==> src/rtl/bbm_pkg.sv <==
// Shared types and defaults for the break-before-make sequencer.
package bbm_pkg;

    typedef enum logic [2:0] {
        IDLE = 3'd0,
        DT_H = 3'd1,
        HS   = 3'd2,
        DT_L = 3'd3,
        LS   = 3'd4,
        FLT  = 3'd5
    } bbm_state_t;

    localparam int DTW_DEF   = 6;
    localparam int MINON_DEF = 4;

endpackage

==> src/rtl/bbm_dtcnt.sv <==
// Loadable down-counter; done marks the last counted cycle (count==1).
// It saturates at zero, so a stray decrement can never wrap into a long interval.
module bbm_dtcnt #(
    parameter int W = 6
) (
    input  logic         clk,
    input  logic         rst,
    input  logic         load_i,
    input  logic [W-1:0] loadVal_i,
    input  logic         dec_i,
    output logic         done_o,
    output logic         zero_o
);

    logic [W-1:0] count_q;
    logic [W-1:0] count_d;

    always_comb begin
        count_d = count_q;
        if (load_i) begin
            count_d = loadVal_i;
        end else if (dec_i && (count_q != '0)) begin
            count_d = count_q - W'(1);
        end
    end

    always_ff @(posedge clk) begin
        if (rst) begin
            count_q <= '0;
        end else begin
            count_q <= count_d;
        end
    end

    assign done_o = (count_q == W'(1));
    assign zero_o = (count_q == '0);

endmodule

==> src/rtl/bbm_seq_ctrl.sv <==
// Break-before-make sequencer: one PWM request -> non-overlapping HS/LS enables with dead time.
// Optional min-on hold for HS/LS is enabled with the BBM_MINON_EN macro.
module bbm_seq_ctrl
    import bbm_pkg::*;
#(
    parameter int DTW   = DTW_DEF,
    parameter int MINON = MINON_DEF
) (
    input  logic           clk,
    input  logic           rst,
    input  logic           CELV,
    input  logic           CELG,
    input  logic           SUB,
    input  logic           i,
    input  logic           en,
    input  logic [DTW-1:0] dt_cfg,
    input  logic           flt,
    output logic           hs_o,
    output logic           ls_o,
    output logic           busy,
    output logic           flt_o
);

    bbm_state_t state_q;
    bbm_state_t state_d;

    logic           dtLoad;
    logic           dtDec;
    logic           dtDone;
    logic [DTW-1:0] dtLoadVal;
    logic           toggleOk;

    logic hs_q;
    logic ls_q;
    logic busy_q;
    logic flt_q;

    // Supply pins exist only for the symbol/netlist generator.
    logic unusedSupply;
    assign unusedSupply = ^{CELV, CELG, SUB};

    assign dtLoadVal = (dt_cfg == '0) ? DTW'(1) : dt_cfg;

    logic unusedDtZero;

    bbm_dtcnt #(.W(DTW)) dtCnt (
        .clk       (clk),
        .rst       (rst),
        .load_i    (dtLoad),
        .loadVal_i (dtLoadVal),
        .dec_i     (dtDec),
        .done_o    (dtDone),
        .zero_o    (unusedDtZero)
    );

`ifdef BBM_MINON_EN
    logic mnLoad;
    logic mnDec;
    logic mnDone;
    logic mnZero;

    // Toggle is honoured on the edge where the hold expires, so HS/LS last at least MINON cycles.
    assign mnLoad   = ((state_d == HS) || (state_d == LS)) && (state_d != state_q);
    assign mnDec    = (state_q == HS) || (state_q == LS);
    assign toggleOk = mnDone || mnZero;

    bbm_dtcnt #(.W(DTW)) minOnCnt (
        .clk       (clk),
        .rst       (rst),
        .load_i    (mnLoad),
        .loadVal_i (DTW'(MINON)),
        .dec_i     (mnDec),
        .done_o    (mnDone),
        .zero_o    (mnZero)
    );
`else
    logic [DTW-1:0] unusedMinon;
    assign unusedMinon = DTW'(MINON);
    assign toggleOk    = 1'b1;
`endif

    // Next state: fault beats disable beats normal sequencing. During dead time the
    // counter keeps running across a reversal since both switches are already off.
    always_comb begin
        state_d = state_q;
        dtLoad  = 1'b0;
        dtDec   = 1'b0;
        if (flt) begin
            state_d = FLT;
        end else if (state_q == FLT) begin
            if (!en) begin
                state_d = IDLE;
            end
        end else if (!en) begin
            state_d = IDLE;
        end else begin
            case (state_q)
                IDLE: begin
                    state_d = i ? DT_H : DT_L;
                    dtLoad  = 1'b1;
                end
                DT_H, DT_L: begin
                    dtDec = 1'b1;
                    if (dtDone) begin
                        state_d = i ? HS : LS;
                    end else begin
                        state_d = i ? DT_H : DT_L;
                    end
                end
                HS: begin
                    if (!i && toggleOk) begin
                        state_d = DT_L;
                        dtLoad  = 1'b1;
                    end
                end
                LS: begin
                    if (i && toggleOk) begin
                        state_d = DT_H;
                        dtLoad  = 1'b1;
                    end
                end
                default: state_d = FLT;
            endcase
        end
    end

    // Outputs are registered from the next state so they always match state_q.
    always_ff @(posedge clk) begin
        if (rst) begin
            state_q <= IDLE;
            hs_q    <= 1'b0;
            ls_q    <= 1'b0;
            busy_q  <= 1'b0;
            flt_q   <= 1'b0;
        end else begin
            state_q <= state_d;
            hs_q    <= (state_d == HS);
            ls_q    <= (state_d == LS);
            busy_q  <= (state_d == DT_H) || (state_d == DT_L);
            flt_q   <= (state_d == FLT);
        end
    end

    assign hs_o  = hs_q;
    assign ls_o  = ls_q;
    assign busy  = busy_q;
    assign flt_o = flt_q;

endmodule
==> config.mk <==
export PLATFORM = ihp-sg13g2
export DESIGN_NAME = bbm_seq_ctrl
export DESIGN_NICKNAME = d
export VERILOG_FILES = /design/src/rtl/bbm_pkg.sv /design/src/rtl/bbm_dtcnt.sv /design/src/rtl/bbm_seq_ctrl.sv
export SDC_FILE = /design/constraint.sdc
export NUM_CORES = 1
export LEC_CHECK = 0
export BUFFER_PORTS_ARGS = -buffer_cell sg13g2_buf_2
export CORE_ASPECT_RATIO = 1.2
export CORE_UTILIZATION = 29
export DETAILED_ROUTE_END_ITERATION = 10
export GPL_ROUTABILITY_DRIVEN = 0
export GPL_TIMING_DRIVEN = 0
export PLACE_DENSITY = 0.51
export SYNTH_ARGS = -nofsm -noshare
export SYNTH_HDL_FRONTEND = slang
export SYNTH_SLANG_ARGS = --single-unit
==> constraint.sdc <==
create_clock -name clk -period 1 [get_ports clk]
set_clock_uncertainty 0.05 [all_clocks]
set_input_delay 0.15 -clock clk [delete_from_list [all_inputs] [get_ports clk]]
set_output_delay 0.15 -clock clk [all_outputs]
set_load 0.02 [all_outputs]
==> ihp-sg13g2_excerpts/config.mk <==
# From ihp-sg13g2/config.mk (excerpt)
# The design's config.mk overrides what is set with ?=.
export DONT_USE_CELLS += \
sg13g2_lgcp_1 \
sg13g2_sighold \
sg13g2_slgcp_1 \
sg13g2_dfrbp_2
export IO_PLACER_V ?= Metal2
export IO_PLACER_H ?= Metal3
export CORE_MARGIN ?= 17.5
export PLACE_DENSITY ?= 0.65
export MIN_ROUTING_LAYER    ?= Metal2
export MAX_ROUTING_LAYER    ?= Metal5
==> ihp-sg13g2_excerpts/tech.lef <==
# From ihp-sg13g2/lef/sg13g2_tech.lef (excerpt)
LAYER Metal2
  TYPE ROUTING ;
  DIRECTION VERTICAL ;
  PITCH 0.48 ;
  WIDTH 0.20 ;
END Metal2
LAYER Metal3
  TYPE ROUTING ;
  DIRECTION HORIZONTAL ;
  PITCH 0.42 ;
  WIDTH 0.20 ;
END Metal3
LAYER Metal4
  TYPE ROUTING ;
  DIRECTION VERTICAL ;
  PITCH 0.48 ;
  WIDTH 0.20 ;
END Metal4
LAYER Metal5
  TYPE ROUTING ;
  DIRECTION HORIZONTAL ;
  PITCH 0.42 ;
  WIDTH 0.20 ;
END Metal5
# From ihp-sg13g2/lef/sg13g2_stdcell.lef (excerpt)
SITE CoreSite
  CLASS CORE ;
  SIZE 0.48 BY 3.78 ;
END CoreSite
==> ihp-sg13g2_excerpts/setRC.tcl <==
# From ihp-sg13g2/setRC.tcl (excerpt)
# kohm/um and pF/um, for estimates until the routed wires are extracted.
set_layer_rc -layer Metal2 -resistance 2.53519E-03 -capacitance 1.69121E-04
set_layer_rc -layer Metal3 -resistance 1.54329E-03 -capacitance 1.82832E-04
set_layer_rc -layer Metal4 -resistance 6.31424E-04 -capacitance 1.66454E-04
set_layer_rc -layer Metal5 -resistance 6.84051E-04 -capacitance 8.57431E-05
set_wire_rc -signal -resistance 2.07259E-03 -capacitance 1.73072E-04
set_wire_rc -clock -resistance 2.48603E-03 -capacitance 1.44812E-04
==> ihp-sg13g2_excerpts/cells.lib <==
/* Parts of the Liberty data used for synthesis and timing (excerpt, values as in the source).
   Cells: for some kinds of gate, the type with the most total area after synthesis of the first
   run. It also covers part of the worst setup path after layout of the first run. Some of that
   path's arcs have their delay table, with only the index points near the path's slews and loads.
   Where several tables fit an arc's edges, the slowest sets its delay; tables that set no delay on
   this path are left out. The other tables are samples, cut to their first index points. Other
   cells, attributes and tables are omitted. */
/* ihp-sg13g2/lib/sg13g2_stdcell_typ_1p20V_25C.lib */
library (sg13g2_stdcell_typ_1p20V_25C) {
  delay_model : table_lookup;
  capacitive_load_unit (1,pf);
  leakage_power_unit : "1pW";
  time_unit : "1ns";
  voltage_unit : "1V";
  nom_temperature : 25;
  nom_voltage : 1.2;
  operating_conditions (sg13g2_stdcell_typ_1p20V_25C) {
    process : 1;
    temperature : 25;
    voltage : 1.2;
  }
  lu_table_template (TIMING_DELAY_7x7ds1) {
    variable_1 : input_net_transition;
    variable_2 : total_output_net_capacitance;
  }
  power_lut_template (passive_POWER_7x1ds1) {
    variable_1 : input_transition_time;
  }
  cell (sg13g2_a21oi_1) {
    area : 9.072;
    cell_leakage_power : 114.477;
    pin (Y) {
      direction : "output";
      function : "!((A1*A2)+B1)";
      max_capacitance : 0.3;
    }
    pin (A1) {
      direction : "input";
      capacitance : 0.00301392;
    }
    pin (A2) {
      direction : "input";
      capacitance : 0.00304949;
    }
    pin (B1) {
      direction : "input";
      capacitance : 0.00287829;
    }
  }
  cell (sg13g2_a22oi_1) {
    area : 10.8486;
    pin (Y) {
      direction : "output";
      function : "!((A1*A2)+(B1*B2))";
      max_capacitance : 0.3;
      timing () {
        related_pin : "B1";
        timing_sense : negative_unate;
        timing_type : combinational;
        when : "(A1 * !A2)";
        cell_fall (TIMING_DELAY_7x7ds1) {
          index_1 ("0.0186, 0.0966");
          index_2 ("0.001, 0.0234");
          values ( \
            "0.0392895, 0.132523", \
            "0.0650739, 0.169775" \
          );
        }
      }
    }
    pin (A1) {
      direction : "input";
      capacitance : 0.00310361;
    }
    pin (A2) {
      direction : "input";
      capacitance : 0.00309569;
    }
    pin (B1) {
      direction : "input";
      capacitance : 0.00303787;
    }
    pin (B2) {
      direction : "input";
      capacitance : 0.00301539;
    }
  }
  cell (sg13g2_and2_1) {
    area : 9.072;
    pin (X) {
      direction : "output";
      function : "(A*B)";
      max_capacitance : 0.3;
      timing () {
        related_pin : "A";
        timing_sense : positive_unate;
        timing_type : combinational;
        cell_rise (TIMING_DELAY_7x7ds1) {
          index_1 ("0.0186, 0.0966, 0.174");
          index_2 ("0.001, 0.0234");
          values ( \
            "0.0662975, 0.135082", \
            "0.0984872, 0.168245", \
            "0.119611, 0.190195" \
          );
        }
      }
    }
    pin (A) {
      direction : "input";
      capacitance : 0.00254256;
    }
    pin (B) {
      direction : "input";
      capacitance : 0.00253612;
    }
  }
  cell (sg13g2_buf_1) {
    area : 7.2576;
    pin (X) {
      direction : "output";
      function : "A";
      max_capacitance : 0.3;
      timing () {
        related_pin : "A";
        timing_sense : positive_unate;
        timing_type : combinational;
        cell_rise (TIMING_DELAY_7x7ds1) {
          index_1 ("0.0966, 0.174, 0.3294, 0.6408");
          index_2 ("0.001, 0.0234");
          values ( \
            "0.0829743, 0.149228", \
            "0.103788, 0.170779", \
            "0.132908, 0.202704", \
            "0.172056, 0.249008" \
          );
        }
      }
    }
    pin (A) {
      direction : "input";
      capacitance : 0.00226339;
    }
  }
  cell (sg13g2_buf_2) {
    area : 9.072;
    pin (X) {
      direction : "output";
      function : "A";
      max_capacitance : 0.6;
      timing () {
        related_pin : "A";
        timing_sense : positive_unate;
        timing_type : combinational;
        cell_rise (TIMING_DELAY_7x7ds1) {
          index_1 ("0.0186, 0.0966, 0.174");
          index_2 ("0.001, 0.0468, 0.078");
          values ( \
            "0.0560683, 0.126202, 0.169967", \
            "0.0935084, 0.164723, 0.20844", \
            "0.117733, 0.190429, 0.234213" \
          );
        }
      }
    }
    pin (A) {
      direction : "input";
      capacitance : 0.00261926;
    }
  }
  cell (sg13g2_dfrbpq_1) {
    area : 48.9888;
    cell_leakage_power : 510.516;
    pin (Q) {
      direction : "output";
      function : "IQ";
      max_capacitance : 0.3;
    }
    pin (CLK) {
      direction : "input";
      capacitance : 0.00276968;
      internal_power () {
        rise_power (passive_POWER_7x1ds1) {
          index_1 ("0.0186, 0.0966");
          values ( \
            "0.0110468, 0.0106605" \
          );
        }
      }
    }
    pin (D) {
      direction : "input";
      capacitance : 0.00141962;
    }
    pin (RESET_B) {
      direction : "input";
      capacitance : 0.00508666;
    }
    ff (IQ,IQN) {
      clear : "RESET_B'";
      clocked_on : "CLK";
      next_state : "D";
    }
  }
  cell (sg13g2_dfrbpq_2) {
    area : 50.8032;
    pin (Q) {
      direction : "output";
      function : "IQ";
      max_capacitance : 0.6;
      timing () {
        related_pin : "CLK";
        timing_sense : non_unate;
        timing_type : rising_edge;
        cell_fall (TIMING_DELAY_7x7ds1) {
          index_1 ("0.0186, 0.0966");
          index_2 ("0.001, 0.0468");
          values ( \
            "0.166796, 0.229169", \
            "0.204373, 0.266674" \
          );
        }
      }
    }
    pin (CLK) {
      direction : "input";
      capacitance : 0.00277906;
    }
    pin (D) {
      direction : "input";
      capacitance : 0.00142328;
    }
    pin (RESET_B) {
      direction : "input";
      capacitance : 0.00513072;
    }
    ff (IQ,IQN) {
      clear : "RESET_B'";
      clocked_on : "CLK";
      next_state : "D";
    }
  }
  cell (sg13g2_mux2_1) {
    area : 18.144;
    cell_leakage_power : 246.339;
    pin (X) {
      direction : "output";
      function : "(!S*A0)+(S*A1)";
      max_capacitance : 0.3;
    }
    pin (A0) {
      direction : "input";
      capacitance : 0.00278055;
    }
    pin (A1) {
      direction : "input";
      capacitance : 0.00288461;
    }
    pin (S) {
      direction : "input";
      capacitance : 0.00505031;
    }
  }
  cell (sg13g2_nor4_2) {
    area : 21.7728;
    pin (Y) {
      direction : "output";
      function : "!(A+B+C+D)";
      max_capacitance : 0.6;
      timing () {
        related_pin : "D";
        timing_sense : negative_unate;
        timing_type : combinational;
        cell_rise (TIMING_DELAY_7x7ds1) {
          index_1 ("0.0186, 0.0966");
          index_2 ("0.001, 0.0468, 0.078");
          values ( \
            "0.0622659, 0.339914, 0.524625", \
            "0.0865372, 0.365531, 0.550956" \
          );
        }
      }
    }
    pin (A) {
      direction : "input";
      capacitance : 0.00575888;
    }
    pin (B) {
      direction : "input";
      capacitance : 0.00571716;
    }
    pin (C) {
      direction : "input";
      capacitance : 0.00567206;
    }
    pin (D) {
      direction : "input";
      capacitance : 0.00553397;
    }
  }
  cell (sg13g2_o21ai_1) {
    area : 9.072;
    cell_leakage_power : 126.64;
    pin (Y) {
      direction : "output";
      function : "!((A1+A2)*B1)";
      max_capacitance : 0.3;
    }
    pin (A1) {
      direction : "input";
      capacitance : 0.00337155;
    }
    pin (A2) {
      direction : "input";
      capacitance : 0.0033406;
    }
    pin (B1) {
      direction : "input";
      capacitance : 0.00320963;
    }
  }
}
* Use of the excerpt's cells after synthesis of the first run
** Cells by type
- dfrbpq_1 :: number 13, area 636.9 µm²
- a21oi_1 :: number 10, area 90.7 µm²
- mux2_1 :: number 3, area 54.4 µm²
- o21ai_1 :: number 6, area 54.4 µm²
- nor4_2 :: number 2, area 43.5 µm²
- and2_1 :: number 3, area 27.2 µm²
- a22oi_1 :: number 2, area 21.7 µm²
- buf_2 :: number 1, area 9.1 µm²
- types not in the excerpt (16) :: number 53, area 466.3 µm²
- all cells :: number 93, area 1404.3 µm²

* Worst setup path after layout of the first run, arc by arc
Extracted parasitics: loads include the wires, and delays are computed at the effective capacitance, not at the whole load.
** Launch
- Kind :: reg-to-reg
- Clock arrival at the launching flip-flop :: 0.1712 ns
** Arc by arc
- dfrbpq_2 :: pins CLK to Q, edges rise to fall, wire delay to the input 0.0000 ns, slew at the input 0.0460 ns, load 0.0121 pF, cell delay 0.1950 ns
- nor4_2 :: pins A to Y, edges fall to rise, wire delay to the input 0.0002 ns, slew at the input 0.0318 ns, load 0.0176 pF, cell delay 0.2153 ns
- buf_1 :: pins A to X, edges rise to rise, wire delay to the input 0.0002 ns, slew at the input 0.2026 ns, load 0.0049 pF, cell delay 0.1208 ns
- buf_2 :: pins A to X, edges rise to rise, wire delay to the input 0.0000 ns, slew at the input 0.0361 ns, load 0.0116 pF, cell delay 0.0808 ns
- and2_1 :: pins A to X, edges rise to rise, wire delay to the input 0.0001 ns, slew at the input 0.0349 ns, load 0.0050 pF, cell delay 0.0854 ns
- a22oi_1 :: pins B1 to Y, edges rise to fall, wire delay to the input 0.0000 ns, slew at the input 0.0343 ns, load 0.0072 pF, cell delay 0.0708 ns
- nor4_2 :: pins D to Y, edges fall to rise, wire delay to the input 0.0001 ns, slew at the input 0.0778 ns, load 0.0030 pF, cell delay 0.0926 ns
** End of the path
- Arrival time :: 1.0324 ns
- Data required time :: 0.9865 ns
- Path slack :: -0.0459 ns

==> summary.md, run 1 <==
| Metric | Value |
|---|---|
| Status | finished with violations |
| Failing checks | setup timing |
| First-pass GRT wire length | 4.58 mm |
| WHS Path Cells | 3 |
| Clock tree buffer depth | 2 |
| Clk Latency, worst-skew pair | 0.17 ns |
| Area grow syn2layout | 34.1% |
| Via/cell ratio | 5.45 |
| Worst Path Required | just under 1 ns |
| Main synth FF type | dfrbpq_1 |
| RSZ-0062 raised after global routing | true |
| Final setup fails | 5 |
| Worst Tran Pin Value | 0.225 ns |
| Average wire per standard cell | 21.0 microns |
| Data arrival, critical path | 1.03 ns |
| Syn Std Cell Area | 1400 sq um |
| P per Cell Area | 653 nW/um^2 |
| Fmax | 956 MHz |
| Final cycle utilization of the critical path | 105% |
| Drt pass-1 iters | 4 |
| Flops & latches, synth | 13 |
| IO buf count | 14 |
| Final hold violations | 0 |
| Static leakage | 171 nW |
| Inserted Clock Buffers | 3 |
| Peak supply drop | 0.00971 V |
| Hold-fix buffer count after cts | 0 |
| CTS tree | built |
| Starting density of the core | 31.1% |
| # Taps | 0 |
| Startpoint types | flip-flop |
| Via count | approximately 760 |
| Max Cap Viol | 0 |
| Antenna violations before repair | 0 |
| R2R depth | 6 |
| Core ar. | 4520 sq um |
| Hold WC Path Type | in -> reg |
| DRT antenna net count | 0 |
| Slew headroom | 91.0% |
| Syn Inst Count | 93 |
| # diodes | 0 |
| Setup TNS Final | -0.157 ns |
| Most numerous cell in the Yosys netlist | dfrbpq_1 |
| CP Capture Type | flip-flop |
| Worst setup slack after layout | -0.0459 ns |
| CTS H-Tree Depth | 1 |
| Fillers | 292 |
| Syn. warnings | 1 |
| GRT Total Usage | 3.84% |
| Syn Area/Cell | 15.1 sq um |
| Count of cell types in the netlist | 24 |
| Routed WL | 2.95 mm |
| Row count | 19 |
| Setup Slack @ Placement | -0.113 ns |
| Share of cells above drive strength 1 | 27.1% |
| Post-DP Area | about 1600 sq um |
| Worst-path fanout max | 3 |
| Top-area cell type share of the netlist area | approximately 45% |
| Slew Viols, Final | 0 |
| Gr ovfl total | 0 |
| Largest net degree at the start of global routing | 9 |
| Top post-synthesis cells by area | dfrbpq_1 (45%), a21oi_1 (6.5%), mux2_1 (3.9%) |
| Synth cell count leaders | dfrbpq_1 (13), a21oi_1 (10), inv_1 (8) |
| Max-fanout violation count | 0 |
| Setup CP Type | reg -> reg |
| Die H | 111 microns |
| Vias in the first global route | ~700 |
| Area leader, netlist | dfrbpq_1 |
| CTS clk-pin slew, worst paths | 0.05 ns |
| DRT iter0 DRCs | 66 |
| # nets final | 155 |
| DR DRC count | 0 |
| Ports | 18 |
| Die area | 11000 sq um |
| CTS Sinks | 13 |
| CTS root buf | buf_4 |
| Dpl hpwl | 2.07 mm |
| Sequential fraction of the synthesis area | 45.4% |
| Die width | 98.5 microns |
| Fin crit period | 1.05 ns |
| Final instance area | between 1500 and 2000 sq um |
cell usage in the layout (no fill, tap or decap):
| cell type | n |
|---|---|
| a21o_1 | 2 |
| a21oi_1 | 10 |
| a221oi_1 | 2 |
| a22oi_1 | 2 |
| and2_1 | 3 |
| buf_1 | 14 |
| buf_2 | 16 |
| buf_4 | 4 |
| buf_8 | 1 |
| dfrbpq_1 | 7 |
| dfrbpq_2 | 6 |
| inv_1 | 9 |
| mux2_1 | 3 |
| nand2_1 | 7 |
| nand2b_1 | 2 |
| nand2b_2 | 1 |
| nand3_1 | 4 |
| nand3b_1 | 2 |
| nand4_1 | 1 |
| nor2_1 | 6 |
| nor2b_1 | 2 |
| nor2b_2 | 3 |
| nor3_1 | 3 |
| nor3_2 | 1 |
| nor4_1 | 1 |
| nor4_2 | 5 |
| o21ai_1 | 6 |
| or2_1 | 2 |
| or2_2 | 1 |
| or3_1 | 1 |
| tiehi | 13 |
sequential cells by signal, indices dropped and copies added, names as in the netlist:
| signal | cells |
|---|---|
| flt_o | 1 |
| dtCnt.count_q | 6 |
| ls_o | 1 |
| busy | 1 |
| hs_o | 1 |
| state_q | 3 |
kinds of logic (layout without fill, tap and decap cells):
| logic type | Yosys count | count (layout) | share of synthesized area, % |
|---|---|---|---|
| buffers and inverters | 9 | 44 | 3.75 |
| AO/OA/AOI/OAI | 22 | 22 | 15.8 |
| multiplexers | 3 | 3 | 3.88 |
| other | 1 | 13 | 0.517 |
| AND/OR/NAND/NOR | 45 | 45 | 30.8 |
| flip-flops | 13 | 13 | 45.4 |
per-stage QoR:
stage,hold slack (ns),total power [W],util (%),std cells
after CTS,0.0938,0.00122,39.7,133
final,0.105,0.00123,41.7,140
after detailed placement,0.284,0.000948,35.8,119
after global placement,0.286,0.000945,35.8,119
after floorplan,0.153,0.000892,-,105
after global routing,0.105,0.00129,41.7,140
cell type report:
class	count	area, sq um	area share, %
timing repair buffer	31	270	14.4
multi-input combinational	70	764	40.6
sequential	13	648	34.4
inverter	8	43.5	2.31
clock buffer	3	43.5	2.31
buffer	1	14.5	0.771
tie	13	94.3	5.01
clock inverter	1	5.44	0.289
report_power, final:
group          internal (W)  switching [W]
clock network      0.000114       0.000111
logic              0.000113       0.000116
registers          0.000751      0.0000254
worst max-delay path: stages (launching register included):
cell and delay [ns]:
dfrbpq_2 0.20, nor4_2 0.22, buf_1 0.12, buf_2 0.08
and2_1 0.09, a22oi_1 0.07, nor4_2 0.09
layer usage:
metal | routed length [microns] | vias to the layer above | global-route usage, %
Metal1 | - | 421 | -
Metal2 | 1760 | 331 | 10.9
Metal3 | 1130 | 11 | 5.16
Metal4 | 62 | 0 | 0
Metal5 | 0 | - | 0
what timing repair did:
action                                  4_1_cts  5_1_grt
cloned                                        0        0
endpoints found under the setup margin       12       12
gates resized for setup                      12        6
pin swaps                                     4        7
setup buffers                                10        8
endpoints found under the hold margin         0        0
worst paths after layout:
kind                                 start                            end  slack [ns]
min reg2reg  dtCnt.count_q[0]$_SDFFE_PP0P_  dtCnt.count_q[0]$_SDFFE_PP0P_        0.37
min                              dt_cfg[5]  dtCnt.count_q[5]$_SDFFE_PP0P_        0.11
max reg2reg  dtCnt.count_q[5]$_SDFFE_PP0P_                ls_o$_SDFF_PP0_       -0.05
max          dtCnt.count_q[5]$_SDFFE_PP0P_                ls_o$_SDFF_PP0_       -0.05
(Power assumes the default switching activity.)
==> run 2, diff against run 1 <==
--- a/config.mk
+++ b/config.mk
@@ -6,12 +6,13 @@
 export NUM_CORES = 1
 export LEC_CHECK = 0
 export BUFFER_PORTS_ARGS = -buffer_cell sg13g2_buf_2
-export CORE_ASPECT_RATIO = 1.2
-export CORE_UTILIZATION = 29
+export CORE_AREA = 18 18 81 84
 export DETAILED_ROUTE_END_ITERATION = 10
+export DIE_AREA = 0 0 99 102
 export GPL_ROUTABILITY_DRIVEN = 0
 export GPL_TIMING_DRIVEN = 0
-export PLACE_DENSITY = 0.51
+export PLACE_DENSITY = 0.61
+export RECOVER_POWER = 25
 export SYNTH_ARGS = -nofsm -noshare
 export SYNTH_HDL_FRONTEND = slang
 export SYNTH_SLANG_ARGS = --single-unit
==> run 2 against run 1 <==
Compared with the run above:
- the flow still finishes with violations (setup timing)
- sequential share of layout area is 0.63 points higher
- routed wire length is 6.6% lower
- die area is 7.9% lower
- via count is 2.2% higher
- register-to-register slack better by 0.02 ns
- sequential cell count stayed put
- total power is 5.1% lower
- cell area is 1.3% lower
- largest cell class unchanged
- first-iteration DRC count is 27% lower
- setup slack better by 0.022 ns
- sequential power is 0.5% lower
==> summary.md, run 2 (synthesis results as in run 1) <==
| Metric | Value |
|---|---|
| Status | finished with violations (unchanged) |
| Failing checks | setup timing (unchanged) |
| Via/cell ratio | 5.61 (was 5.45) |
| Gr ovfl total | 0 (unchanged) |
| Final core utilization | 46.4% (was 41.7%) |
| Hold-fix buffer count after cts | 0 (unchanged) |
| Buf/Inv on CP | 1 (was 2) |
| Hold WC Path Type | in -> reg (unchanged) |
| Worst path slowest cell | dfrbpq_2 (was nor4_2) |
| Drt pass-1 iters | 4 (unchanged) |
| P_int | 0.000920 W (was 0.000977 W) |
| # Taps | 0 (unchanged) |
| CTS tree | built (unchanged) |
| Antenna violations before repair | 0 (unchanged) |
| Max Cap Viol | 0 (unchanged) |
| Clk pwr share | 15.0% (was 18.3%) |
| CP Capture Point | flt_o$_SDFF_PP0_ (was ls_o$_SDFF_PP0_) |
| Psw | 0.000248 W (was 0.000253 W) |
| Ports | 18 (unchanged) |
| CP Capture Type | flip-flop (unchanged) |
| Biggest register | dtCnt.count_q (unchanged) |
| Core ar. | 4010 sq um (was 4520 sq um) |
| Inserted Clock Buffers | 3 (unchanged) |
| DRT antenna net count | 0 (unchanged) |
| Largest net degree at the start of global routing | 9 (unchanged) |
| Final cycle utilization of the critical path | 102% (was 105%) |
| Die area | 10100 sq um (was 11000 sq um) |
| Row count | 17 (was 19) |
| Starting density of the core | 35.0% (was 31.1%) |
| CTS root buf | buf_2 (was buf_4) |
| Slew headroom | 90.9% (was 91.0%) |
| R2R depth | 5 (was 6) |
| Reg2reg start | dtCnt.count_q[5]$_SDFFE_PP0P_ (unchanged) |
| Worst R2R End | flt_o$_SDFF_PP0_ (was ls_o$_SDFF_PP0_) |
| CTS H-Tree Depth | 1 (unchanged) |
| Dpl hpwl | 2.05 mm (was 2.07 mm) |
| Area grow syn2layout | 32.4% (was 34.1%) |
| Register Area | 651 sq um (was 648 sq um) |
| Final std cells w/o fill | 139 (was 140) |
| # diodes | 0 (unchanged) |
| IO buf count | 14 (unchanged) |
| Clock tree buffer depth | 2 (unchanged) |
| Comb power frac | 18.8% (was 18.6%) |
| Clk Latency, worst-skew pair | 0.18 ns (was 0.17 ns) |
| Worst setup startpoint | dtCnt.count_q[5]$_SDFFE_PP0P_ (unchanged) |
| Slew Viols, Final | 0 (unchanged) |
| Worst-path fanout max | 3 (unchanged) |
| Register share of total power | 66.2% (was 63.1%) |
| Routed WL | 2.75 mm (was 2.95 mm) |
| Share of cells above drive strength 1 | 28.1% (was 27.1%) |
| Register-to-register setup slack | -0.02 ns (was -0.05 ns) |
| WHS Path Cells | 2 (was 3) |
| Crit-path leading delay family | simple AND/OR/NAND/NOR gates (unchanged) |
| P per Cell Area | 628 nW/um^2 (was 653 nW/um^2) |
| Cell count along the critical path | 5 (was 6) |
| Final hold violations | 0 (unchanged) |
| Final setup fails | 4 (was 5) |
| Data arrival, critical path | 1.03 ns (about the same) |
| Vias in the first global route | 779 (was 703) |
| Die width | 99 microns (was 98.5 microns) |
| Average wire per standard cell | 19.8 microns (was 21.0 microns) |
| Worst Path Required | 1.01 ns (was 0.99 ns) |
| Startpoint types | flip-flop (unchanged) |
| Cells after DPL | 119 (unchanged) |
| Largest registers | dtCnt.count_q x6, state_q x3 (unchanged) |
| GRT Total Usage | 4.07% (was 3.84%) |
| # nets final | 154 (was 155) |
| RSZ-0062 raised after global routing | true (unchanged) |
| Multi-input logic area | 760 sq um (was 764 sq um) |
| Via count | 780 (was 763) |
| Peak supply drop | 0.00210 V (was 0.00971 V) |
| Die H | 102 microns (was 111 microns) |
| Setup CP Type | reg -> reg (unchanged) |
| CTS clk-pin slew, worst paths | 0.08 ns (was 0.05 ns) |
| Fillers | 253 (was 292) |
| Worst setup slack after layout | -0.0243 ns (was -0.0459 ns) |
| Static leakage | 141 nW (was 171 nW) |
| Cells along the critical path | nor4_2 > buf_2 > nand3_1 > a22oi_1 > nor2b_1 (was nor4_2 > buf_1 > buf_2 > and2_1 > a22oi_1 > nor4_2) |
| Commonest non-fill, non-tap cells in the layout | buf_2 (19), tiehi (13), buf_1 (13) (was buf_2 (16), buf_1 (14), tiehi (13)) |
| Fin crit period | 1.02 ns (was 1.05 ns) |
| Commonest non-fill, non-tap cell in the layout | buf_2 (unchanged) |
| CP max stage delay | 0.21 ns (was 0.22 ns) |
| DR DRC count | 0 (unchanged) |
| Max reg flops | 6 (unchanged) |
| Max-fanout violation count | 0 (unchanged) |
| First-pass GRT wire length | 4.62 mm (was 4.58 mm) |
| DRT iter0 DRCs | 48 (was 66) |
| Setup TNS Final | -0.0632 ns (was -0.157 ns) |
| Net Sw Frac | 21.2% (was 20.5%) |
| CTS Sinks | 13 (unchanged) |
| Worst Tran Pin Value | 0.228 ns (was 0.225 ns) |
| Fmax | 976 MHz (was 956 MHz) |
[run 2: cell count changes in the layout (fill, tap and decap cells not counted)]
cell      before  now
buf_2         16   19
buf_4          4    1
dfrbpq_1       7    5
dfrbpq_2       6    8
buf_1         14   13
nor2b_1        2    3
nor2b_2        3    2
[run 2: per-layer routing]
layer / track usage (%) / vias up / wire length, microns
Metal2: 11.8 / 339 / 1740
Metal3: 5.17 / 24 / 931
Metal4: 0 / 0 / 84
Metal1: - / 417 / -
Metal5: 0 / - / 0
[run 2: worst reg2reg max path: cells and delay by family, from the launching register on]
| kind | cells | stage delay [ns] |
|---|---|---|
| and+or+nand+nor | 3 | 0.39 |
| buffers and inverters | 1 | 0.12 |
| AOI/OAI and AO/OA | 1 | 0.14 |
| DFF | 1 | 0.21 |
[run 2: worst min path at each step]
stage | end | slack, ns | from
after global placement | dtCnt.count_q[5]$_SDFFE_PP0P_ | 0.28 | dtCnt.count_q[5]$_SDFFE_PP0P_
after detailed placement | dtCnt.count_q[5]$_SDFFE_PP0P_ | 0.27 | rst
after floorplan | dtCnt.count_q[5]$_SDFFE_PP0P_ | 0.15 | rst
after CTS | dtCnt.count_q[5]$_SDFFE_PP0P_ | 0.07 | rst
final | dtCnt.count_q[5]$_SDFFE_PP0P_ | 0.09 | rst
after global routing | dtCnt.count_q[0]$_SDFFE_PP0P_ | 0.08 | rst
[run 2: area by class of cell]
class	count	share of cell area [%]
Multi-Input combinational cell	70	40.9
Sequential cell	13	35.0
Timing Repair Buffer	30	14.1
Tie cell	13	5.07
Inverter	8	2.34
Clock buffer	3	1.46
Buffer	1	0.780
Clock inverter	1	0.293
[run 2: what timing repair did]
item | CTS | global route
hold endpoints to repair | 0 | 0
resized for setup | 7 | 12
setup buffers | 11 | 8
pin swaps | 6 | 9
endpoints found under the setup margin | 13 | 13
[run 2: power groups by stage]
| stage | Combinational [W] | Sequential (W) | Clock, W |
|---|---|---|---|
| floorplan | 0.000113 | 0.000779 | 0 |
| global placement | 0.000164 | 0.000780 | 0 |
| detailed placement | 0.000168 | 0.000780 | 0 |
| CTS | 0.000196 | 0.000766 | 0.000185 |
| global route | 0.000246 | 0.000774 | 0.000205 |
| finish | 0.000219 | 0.000772 | 0.000176 |
[run 2: per-stage QoR]
stage	setup WS (ns)	instance area (sq um)	hold slack, ns	power, W
floorplan	0.0723	1490	0.153	0.000892
global placement	-0.108	1620	0.275	0.000943
detailed placement	-0.104	1620	0.275	0.000949
CTS	-0.0394	1760	0.0744	0.00115
global route	-0.134	1860	0.0803	0.00122
finish	-0.0243	1860	0.0945	0.00117
==> run 3, diff against run 2 <==
--- a/config.mk
+++ b/config.mk
@@ -5,13 +5,14 @@
 export SDC_FILE = /design/constraint.sdc
 export NUM_CORES = 1
 export LEC_CHECK = 0
+export ABC_AREA = 1
 export BUFFER_PORTS_ARGS = -buffer_cell sg13g2_buf_2
 export CORE_AREA = 18 18 81 84
 export DETAILED_ROUTE_END_ITERATION = 10
 export DIE_AREA = 0 0 99 102
 export GPL_ROUTABILITY_DRIVEN = 0
 export GPL_TIMING_DRIVEN = 0
-export PLACE_DENSITY = 0.61
+export PLACE_DENSITY = 0.64
 export RECOVER_POWER = 25
 export SYNTH_ARGS = -nofsm -noshare
 export SYNTH_HDL_FRONTEND = slang
==> run 3 against run 2 <==
Compared with the run above:
- the run still ends with setup timing unresolved
- cell area rose by 6.9%
- count of clock-buffer cells in the layout did not move
- critical path type unchanged
- total power rose by 1.6%
- largest cell class unchanged
==> summary.md, run 3 <==
| Metric | Value |
|---|---|
| Setup CP Type | reg -> reg (unchanged) |
| Count of cell types in the netlist | 20 (was 24) |
| Area leader, netlist | dfrbpq_1 (unchanged) |
| Syn Std Cell Area | 1510 sq um (was 1400 sq um) |
| Main synth FF type | dfrbpq_1 (unchanged) |
| Syn Area/Cell | 12.6 sq um (was 15.1 sq um) |
| CTS H-Tree Depth | 1 (unchanged) |
| Worst Path Required | 1.01 ns (about the same) |
| Ports | 18 (unchanged) |
| Routed WL | 3.00 mm (was 2.75 mm) |
| Gr ovfl total | 0 (unchanged) |
| Final setup fails | 5 (was 4) |
| Commonest non-fill, non-tap cells in the layout | buf_1 (19), nand2_2 (16), nor2_1 (16), buf_2 (16), inv_1 (15) (was buf_2 (19), tiehi (13), buf_1 (13)) |
| R2R depth | 7 (was 5) |
| Data arrival, critical path | 1.04 ns (was 1.03 ns) |
| Worst-path fanout max | 8 (was 3) |
| Max-fanout violation count | 0 (unchanged) |
| Largest registers | dtCnt.count_q x6, state_q x3 (unchanged) |
| Vias in the first global route | 764 (was 779) |
| Final cycle utilization of the critical path | 102% (about the same) |
| Clk Latency, worst-skew pair | 0.18 ns (about the same) |
| Slew headroom | 91.7% (was 90.9%) |
| Syn. warnings | 1 (unchanged) |
| Die area | 10100 sq um (unchanged) |
| CTS root buf | buf_2 (unchanged) |
| DR DRC count | 0 (unchanged) |
| Antenna violations before repair | 0 (unchanged) |
| WHS Path Cells | 3 (was 2) |
| Most numerous cell in the Yosys netlist | nand2_1 (was dfrbpq_1) |
| Worst setup slack after layout | -0.0220 ns (was -0.0243 ns) |
| Cells after DPL | 147 (was 119) |
| Clock tree buffer depth | 2 (unchanged) |
| DRT antenna net count | 0 (unchanged) |
| Drt pass-1 iters | 4 (unchanged) |
| IO buf count | 14 (unchanged) |
| Die width | 99 microns (unchanged) |
| Largest net degree at the start of global routing | 9 (unchanged) |
| Peak supply drop | 0.00511 V (was 0.00210 V) |
| Max reg flops | 6 (unchanged) |
| Fillers | 249 (was 253) |
| Final std cells w/o fill | 169 (was 139) |
| Via/cell ratio | 4.97 (was 5.61) |
| # nets final | 184 (was 154) |
| Fmax | 978 MHz (was 976 MHz) |
| Fin crit period | 1.02 ns (about the same) |
| Area grow syn2layout | 31.4% (was 32.4%) |
| Power Total | 0.00119 W (was 0.00117 W) |
| Slew Viols, Final | 0 (unchanged) |
| CTS Sinks | 13 (unchanged) |
| Static leakage | 134 nW (was 141 nW) |
| Dpl hpwl | 2.04 mm (was 2.05 mm) |
| GRT Total Usage | 3.94% (was 4.07%) |
| Hold-fix buffer count after cts | 0 (unchanged) |
| Syn Inst Count | 120 (was 93) |
| P per Cell Area | 597 nW/um^2 (was 628 nW/um^2) |
| Inserted Clock Buffers | 3 (unchanged) |
| Top-area cell type share of the netlist area | 42.1% (was 45.4%) |
| CTS clk-pin slew, worst paths | 0.08 ns (about the same) |
| Max Cap Viol | 0 (unchanged) |
| Average wire per standard cell | 17.8 microns (was 19.8 microns) |
| Commonest non-fill, non-tap cell in the layout | buf_1 (was buf_2) |
| Worst Tran Pin Value | 0.208 ns (was 0.228 ns) |
| Startpoint types | flip-flop (unchanged) |
| RSZ-0062 raised after global routing | true (unchanged) |
| Final hold violations | 0 (unchanged) |
| Setup Slack @ Placement | -0.0650 ns (was -0.104 ns) |
| Starting density of the core | 37.7% (was 35.0%) |
| Core ar. | 4010 sq um (unchanged) |
| Via count | 840 (was 780) |
| CP Capture Type | flip-flop (unchanged) |
| Top post-synthesis cells by area | dfrbpq_1 (42%), nand2_1 (11%), nor2_1 (8.6%) (was dfrbpq_1 (45%), a21oi_1 (6.5%), mux2_1 (3.9%)) |
| Biggest register | dtCnt.count_q (unchanged) |
| # Taps | 0 (unchanged) |
| Final instance area | 1990 sq um (was 1860 sq um) |
| Sequential fraction of the synthesis area | 42.1% (was 45.4%) |
| Flops & latches, synth | 13 (unchanged) |
| First-pass GRT wire length | 4.35 mm (was 4.62 mm) |
| # diodes | 0 (unchanged) |
| Row count | 17 (unchanged) |
| DRT iter0 DRCs | 40 (was 48) |
| Status | finished with violations (unchanged) |
| Share of cells above drive strength 1 | 34.3% (was 28.1%) |
| Hold WC Path Type | in -> reg (unchanged) |
| Synth cell count leaders | nand2_1 (22), nor2_1 (18), inv_1 (17) (was dfrbpq_1 (13), a21oi_1 (10), inv_1 (8)) |
| Die H | 102 microns (unchanged) |
| Post-DP Area | 1730 sq um (was 1620 sq um) |
| Failing checks | setup timing (unchanged) |
| CTS tree | built (unchanged) |
-- run 3: changes by cell type in the layout (fill, tap and decap cells not counted), moves of 4 or more --
cell,before,now
inv_1,9,15
o21ai_1,6,10
nor2_2,0,6
nand3_1,4,9
nor2_1,6,16
buf_1,13,19
nand2_1,7,11
a21oi_1,10,4
inv_2,0,4
nor4_2,5,0
nand2_2,0,16
-- run 3: worst max-delay path, cell delays in order (launching register included) --
cell and delay (ns):
dfrbpq_2 0.22, nor2_1 0.11, nand3_1 0.15, nand2_2 0.06, nand2_2 0.14, inv_4 0.06, nor3_2 0.04, nor2_1 0.07
-- run 3: power by group --
group          switching [W]  internal, W
combinational       0.000145     0.000103
clock               0.000111    0.0000636
sequential         0.0000196     0.000745
total               0.000275     0.000911
-- run 3: per-layer routing --
layer / global-route usage [%] / up-vias / routed length, microns
Metal3: 5.83 / 23 / 1110
Metal4: 0 / 0 / 153
Metal1: - / 468 / -
Metal2: 10.4 / 349 / 1740
Metal5: 0 / - / 0
-- run 3: cell type report --
cell class                      count  area, sq um  area share [%]
Clock inverter                      1         5.44           0.274
Clock buffer                        3         27.2            1.37
Inverter                           19          116            5.84
Tie cell                           13         94.3            4.74
Multi-Input combinational cell     87          822            41.3
Sequential cell                    13          653            32.8
Timing Repair Buffer               33          270            13.6
-- run 3: logic make-up after synthesis --
logic type      Yosys count  share of synthesized area [%]
compound gates           16                           9.95
other cells               1                          0.480
xor+xnor                  2                           1.92
simple gates             69                           38.5
flops                    13                           42.1
buf+inv                  19                           7.07
-- run 3: path summary, 6_finish.rpt --
check / start / to / slack (ns)
worst min-delay path: flt / busy$_SDFF_PP0_ / 0.11
worst min register to register: dtCnt.count_q[4]$_SDFFE_PP0P_ / dtCnt.count_q[4]$_SDFFE_PP0P_ / 0.33
worst max-delay path: dtCnt.count_q[5]$_SDFFE_PP0P_ / dtCnt.count_q[1]$_SDFFE_PP0P_ / -0.02
worst max register to register: dtCnt.count_q[5]$_SDFFE_PP0P_ / dtCnt.count_q[1]$_SDFFE_PP0P_ / -0.02
-- run 3: metrics by stage --
step	TNS (ns)	util, %	hold slack [ns]
5_1_grt	-0.850	49.6	0.0988
3_3_place_gp	-0.124	43.1	0.291
2_1_floorplan	0	-	0.214
4_1_cts	0	45.4	0.105
3_5_place_dp	-0.236	43.3	0.297
6_report	-0.0515	49.6	0.112
-- run 3: what timing repair did --
action                                  4_1_cts  5_1_grt
pin swaps                                     3       13
setup buffers                                 4       14
endpoints found under the setup margin        9       12
resized for setup                             8       20
